<file path="config.mk">
export PLATFORM = ihp-sg13g2
export DESIGN_NAME = fifo_ctl
export DESIGN_NICKNAME = d
export VERILOG_FILES = /design/src/rtl/fifo_ctl.sv
export SDC_FILE = /design/constraint.sdc
export NUM_CORES = 1
export LEC_CHECK = 0
export BUFFER_PORTS_ARGS = -buffer_cell sg13g2_buf_2
export CAP_MARGIN = 20
export CORE_MARGIN = 25
export CORE_UTILIZATION = 45
export DETAILED_ROUTE_END_ITERATION = 10
export PLACE_DENSITY = 0.69
export SYNTH_ARGS = -nofsm -noshare
export SYNTH_HDL_FRONTEND = slang
export SYNTH_SLANG_ARGS = --single-unit
</file>
<file path="constraint.sdc">
create_clock -name clk_i -period 1.46 [get_ports clk_i]
set_input_delay 0.073 -clock clk_i [delete_from_list [all_inputs] [get_ports clk_i]]
set_output_delay 0.073 -clock clk_i [all_outputs]
set_load 0.005 [all_outputs]
</file>
<file path="src/rtl/fifo_ctl.sv">
// fifo_ctl -- synchronous FIFO controller in front of a dual-port RAM (dpram).
// The FIFO holds 2^AW words of DW bits. Pushes write through RAM port A and
// pops read through RAM port X. Popped data arrives one enabled cycle after
// the pop, because the RAM registers the read address.
//
// Ports
//   clk_i, rst_i            clock, synchronous active-high reset
//   ena_i                   global clock enable (shared with the RAM)
//   wstb_i, wdat_i, wful_o  push request, push data, full flag
//   rstb_i, rdat_o, rvld_o  pop request, popped data, popped data valid
//   remp_o, cnt_o           empty flag, occupancy 0..2^AW
//   ovf_o, udf_o            sticky push-while-full / pop-while-empty
//   ram_*                   connections to the RAM (A = write, X = read)
module fifo_ctl #(
    parameter int AW = 5,
    parameter int DW = 2
) (
    input  logic          clk_i,
    input  logic          rst_i,
    input  logic          ena_i,
    input  logic          wstb_i,
    input  logic [DW-1:0] wdat_i,
    output logic          wful_o,
    input  logic          rstb_i,
    output logic [DW-1:0] rdat_o,
    output logic          rvld_o,
    output logic          remp_o,
    output logic [AW:0]   cnt_o,
    output logic          ovf_o,
    output logic          udf_o,
    output logic [AW-1:0] ram_adr_o,
    output logic [DW-1:0] ram_dat_o,
    output logic          ram_wre_o,
    output logic [AW-1:0] ram_xadr_o,
    output logic [DW-1:0] ram_xdat_o,
    output logic          ram_xwre_o,
    input  logic [DW-1:0] ram_xdat_i
);

    // Pointers carry one extra wrap bit so full and empty can be told apart.
    logic [AW:0] wptr, rptr, cnt;
    logic        ovf, udf, rvld;
    logic        push, pop;
    logic        full, empty;

    // Flags come only from registered pointers, never from the request strobes.
    assign empty = (wptr == rptr);
    assign full  = (wptr[AW] != rptr[AW]) && (wptr[AW-1:0] == rptr[AW-1:0]);

    // Gating pop by !empty rejects the pop half of a push+pop on an empty
    // FIFO. Gating push by !full rejects the push half on a full FIFO.
    assign push = ena_i && wstb_i && !full  && !rst_i;
    assign pop  = ena_i && rstb_i && !empty && !rst_i;

    always_ff @(posedge clk_i) begin
        if (rst_i) begin
            wptr <= '0;
            rptr <= '0;
            cnt  <= '0;
            ovf  <= 1'b0;
            udf  <= 1'b0;
            rvld <= 1'b0;
        end else if (ena_i) begin
            if (push) wptr <= wptr + (AW+1)'(1);
            if (pop)  rptr <= rptr + (AW+1)'(1);
            case ({push, pop})
                2'b10:   cnt <= cnt + (AW+1)'(1);
                2'b01:   cnt <= cnt - (AW+1)'(1);
                default: cnt <= cnt;
            endcase
            if (wstb_i && full)  ovf <= 1'b1;
            if (rstb_i && empty) udf <= 1'b1;
            // Data valid follows the pop by one enabled cycle, matching the
            // RAM's registered read address.
            rvld <= pop;
        end
    end

    assign wful_o     = full;
    assign remp_o     = empty;
    assign cnt_o      = cnt;
    assign ovf_o      = ovf;
    assign udf_o      = udf;
    assign rvld_o     = rvld;
    assign rdat_o     = ram_xdat_i;

    assign ram_adr_o  = wptr[AW-1:0];
    assign ram_dat_o  = wdat_i;
    assign ram_wre_o  = push;
    assign ram_xadr_o = rptr[AW-1:0];
    assign ram_xdat_o = '0;
    assign ram_xwre_o = 1'b0;

endmodule
</file>
# == Yosys cells after proc, flatten, opt, wreduce, memory -nomap -nowiden ==
# Index checks and enable logic that the tools add are counted.
# totals
reg_bits,21
latch_bits,0
mem_bits_rw,0
mem_bits_ro,0
mem_count,0
# classes
addsub,4
n_mul,0
n_div,0
magnitude_cmp,0
eq_ne,5
n_shift,0
n_mux,1
bitwise,0
reduce_logical,18
# op_table
op,count
"6-bit by 1-bit adder with 6-bit output, second input constant",3
6-bit case mux with 2 select lines,1
2-bit AND reduction,5
1-bit logical AND,9
6-bit equality test,1
"6-bit by 1-bit subtractor with 6-bit output, second input constant",1
5-bit equality test,1
1-bit zero test,3
"2-bit by 1-bit equality test with 1-bit output, second input constant",1
"2-bit equality test, second input constant",1
2-bit nonzero test,1
1-bit inequality test,1

# == Longest topological paths before layout ==
# logic_depth
ltp_word,8
depth_mapped,6

# == Worst setup path before layout ==
# OpenSTA, ideal clock, no wires.
# synth_path
path_type,flip-flop to flip-flop
startpoint,reg rptr[0]
endpoint,"reg cnt[4], in the netlist cnt_o[4]"
t_arrival_ns,1.100
required_ns,1.342
path_slack_ns,0.242
path_stages_with_launch,7
path_buffers,1
period_less_slack_ns,1.218
cell_sequence,dfrbpq_1 xor2_1 or4_1 o21ai_1 buf_4 a22oi_1 mux2_1
# synth_between
elab_chain_len,8
# synth_rtl
item,line,source
start: declaration,41,"logic [AW:0] wptr, rptr, cnt;"
start signal: assignment,65,if (pop) rptr <= rptr + (AW+1)'(1);
5-bit equality test,48,assign full = (wptr[AW] != rptr[AW]) && (wptr[AW-1:0] == rptr[AW-1:0]);
1-bit logical AND,48,
1-bit zero test,52,assign push = ena_i && wstb_i && !full && !rst_i;
1-bit logical AND (2 in series),52,
2-bit by 1-bit equality test with 1-bit output or 2-bit equality test (tied branches),66,"case ({push, pop})"
2-bit nonzero test (no line),-,
2-bit AND reduction (no line),-,
end signal: assignment,67,2'b10: cnt <= cnt + (AW+1)'(1);
end signal: assignment,68,2'b01: cnt <= cnt - (AW+1)'(1);
end signal: assignment,69,default: cnt <= cnt;
end: declaration,41,
# Several ways; a longest one is shown, not always the timed one.
# A chain may end at the register's enable or synchronous reset.

# == Worst setup path in the final report ==
# layout_path
startpoint,reg rptr[4]
endpoint,reg wptr[5]
# layout_between
elab_chain_len,6
# layout_rtl
item,line,source
5-bit equality test,48,
1-bit logical AND,48,
1-bit zero test,52,
1-bit logical AND (2 in series),52,
2-bit AND reduction (no line),-,
end signal: assignment,64,if (push) wptr <= wptr + (AW+1)'(1);
end: declaration,41,
# Every way passes these cells.

==> impl_metrics.json <==
{
  "drv_fanout": 0,
  "fin_ws_ns": 0.132,
  "dr.pass1.iters": 4,
  "syn-cell-area_mm2": 0.00260,
  "placed_area_mm2": 0.00292,
  "synth_top_area_cell": "dfrbpq_1",
  "track_usage_pct": 4.51,
  "synth_ff_type": "dfrbpq_1",
  "finalSetupViolations": 0,
  "period_share_pct": 91.0,
  "mostFrequentLayoutCells": "buf_2, tiehi, dfrbpq_1, buf_1, nor2_1",
  "crit_arrival_ns": 1.40,
  "avgViaCountPerCell": 5.56,
  "grt.busiest_layer": "Metal2",
  "crit_required_ns": 1.53,
  "syn-instance-count": 180,
  "grt_max_degree": 9,
  "initial_utilization_pct": 48.1,
  "grt_pass1_wl_um": 7950,
  "pwr-share-comb_pct": 11.4,
  "clk_path_buf_depth": 2,
  "dpl.hpwl_um": 4020,
  "grt.metal3_usage_pct": 6.49,
  "antenna_cells": 0,
  "taps": 0,
  "clock_sink_count": 21,
  "die_area_mm2": 0.0159,
  "numCtsBuffers": 5,
  "slew_headroom_pct": 89.7,
  "synth_top_area_share_pct": 39.5,
  "clk_pin_slew_ns": 0.05,
  "clk_latency_ns": 0.20,
  "route.detailed.drc": 0,
  "synth-warning-count": 1,
  "layout-drive-gt1-share_pct": 16.9,
  "worst_slew_pin_slew_ns": 0.257,
  "overflow": 0,
  "portBuffers": 26,
  "metal4_usage_pct": 0,
  "core_mm2": 0.00541,
  "irDropWorstVdd_mv": 2.56,
  "io-pin-count": 38,
  "critPathKind": "reg -> reg",
  "routedWlPerCell_um": 21.7,
  "start_kind": "flip-flop",
  "end_kind": "flip-flop",
  "syn2layout_area_growth_pct": 16.5,
  "fin_setup_tns_ns": 0,
  "hp-class": "in -> reg",
  "fp-row-count": 19,
  "gp_congestion": 0.504,
  "rrSetupSlack_ns": 0.13,
  "use_metal2_pct": 12.2,
  "ctsHoldBuffers": 0,
  "max_freq_ghz": 0.753,
  "power_density_mw_per_mm2": 405,
  "tritoncts": "built",
  "clkPwrFrac_pct": 22.2,
  "synth.area.top_cells": "dfrbpq_1, buf_1, a21oi_1",
  "antenna_found_initial": 0,
  "pre_cts_ws_ns": 0.147,
  "p_leak_nw": 159,
  "ys_seq_area_share_pct": 39.5,
  "fin_skew_ns": 0.00836,
  "cts-root-buf": "buf_4",
  "worst_hold_slack_ns": 0.102,
  "finalHoldViolCount": 0,
  "drt-initial-drc-count": 103,
  "routed_wl_um": 5020,
  "synth-seq-cells": 21,
  "num_vias": 1284,
  "final_common_cell": "buf_2",
  "switching_share_pct": 18.9,
  "grt_pass1_vias": 1235,
  "outcome": "completed",
  "path_max_fanout": 5,
  "switchingPower_uw": 233,
  "dieHeight_um": 126,
  "htree_levels": 2,
  "rsz0062_at_grt": "no",
  "stdcell_area_mm2": 0.00303,
  "drv_slew": 0,
  "seqPwrFrac_pct": 66.4,
  "fin_crit_ns": 1.33,
  "die_w_um": 126,
  "synth_cell_type_count": 33,
  "avgSynthCellArea_um2": 14.5,
  "detail-route-antenna-nets": 0,
  "maxCapViolCount": 0,
  "internal-power_uw": 997,
  "fin_nets": 239
}
==> routing by layer <==
metal   up-vias  wire length, um
Metal3       31             1970
Metal4        0              152
Metal5        -                0
Metal1      697                -
Metal2      556             2890
==> path summary, 6_finish.rpt <==
kind,from,to,cells past startpoint
hold / removal,ena_i,rvld_o,3
setup / recovery,rptr[4],wptr[5],6
setup reg to reg,rptr[4],wptr[5],6
hold reg to reg,udf_o,udf_o,2
==> cell usage after synthesis, types with 2 or more instances <==
library cell  number
and2_1             3
dfrbpq_1          21
nand3_1            3
nor2b_1            8
nor2_1            17
mux2_1             8
inv_1             10
nor4_1             2
or2_1              2
nand4_1            7
nand2_1            7
o21ai_1           11
xnor2_1            7
nand3b_1           4
a21oi_1           16
buf_1             21
nor4_2             2
or3_1              2
nor3_1             8
xor2_1             2
or4_1              3
a22oi_1            3
nand2b_1           3
==> final cells by class <==
type                       count  area (um^2)
fill                         320         2380
multi-input combinational    123         1310
sequential                    21         1030
timing repair buffer          45          376
tie                           24          174
clock buffer                   5         72.6
inverter                      10         54.4
clock inverter                 3         16.3
==> power by group through the flow <==
stage	Combinational [mW]	Clock, mW	Sequential (mW)
2_1_floorplan	0.0941	0	0.828
3_3_place_gp	0.134	0	0.826
3_5_place_dp	0.137	0	0.827
4_1_cts	0.138	0.286	0.816
5_1_grt	0.157	0.312	0.818
6_report	0.140	0.273	0.816
==> worst max-delay path, cell delays in order, from the launching register on <==
cell      delay, ns
dfrbpq_1       0.21
nor2b_1        0.20
nor4_2         0.11
a21o_2         0.17
buf_2          0.10
nor4_1         0.21
mux2_1         0.21
==> repair_timing <==
item	in CTS	in global routing
setup buffers	0	2
resized for setup	0	2
setup endpoints to repair	0	1
==> kinds of logic (layout without fill, tap and decap cells) <==
| group | count (synthesis) | after routing | synth area share [%] |
|---|---|---|---|
| flip-flops | 21 | 21 | 39.5 |
| buffers and inverters | 34 | 63 | 9.76 |
| AND/OR/NAND/NOR | 73 | 73 | 27.3 |
| AO/OA/AOI/OAI | 33 | 33 | 12.3 |
| multiplexers | 8 | 8 | 5.58 |
| XOR/XNOR | 9 | 9 | 5.02 |
| other | 2 | 24 | 0.558 |
==> stage by stage <==
stage | cells | util (%) | power [mW]
2_1_floorplan | 202 | - | 0.922
6_report | 231 | 56.0 | 1.23
3_3_place_gp | 221 | 54.0 | 0.960
4_1_cts | 229 | 55.6 | 1.24
5_1_grt | 231 | 56.0 | 1.29
3_5_place_dp | 221 | 54.0 | 0.964
==> flip-flops by register name (all words and copies together) (netlist names) <==
register / cells
rvld_o: 1
ovf_o: 1
wptr: 6
cnt_o: 6
udf_o: 1
rptr: 6
(Power assumes the default switching activity.)
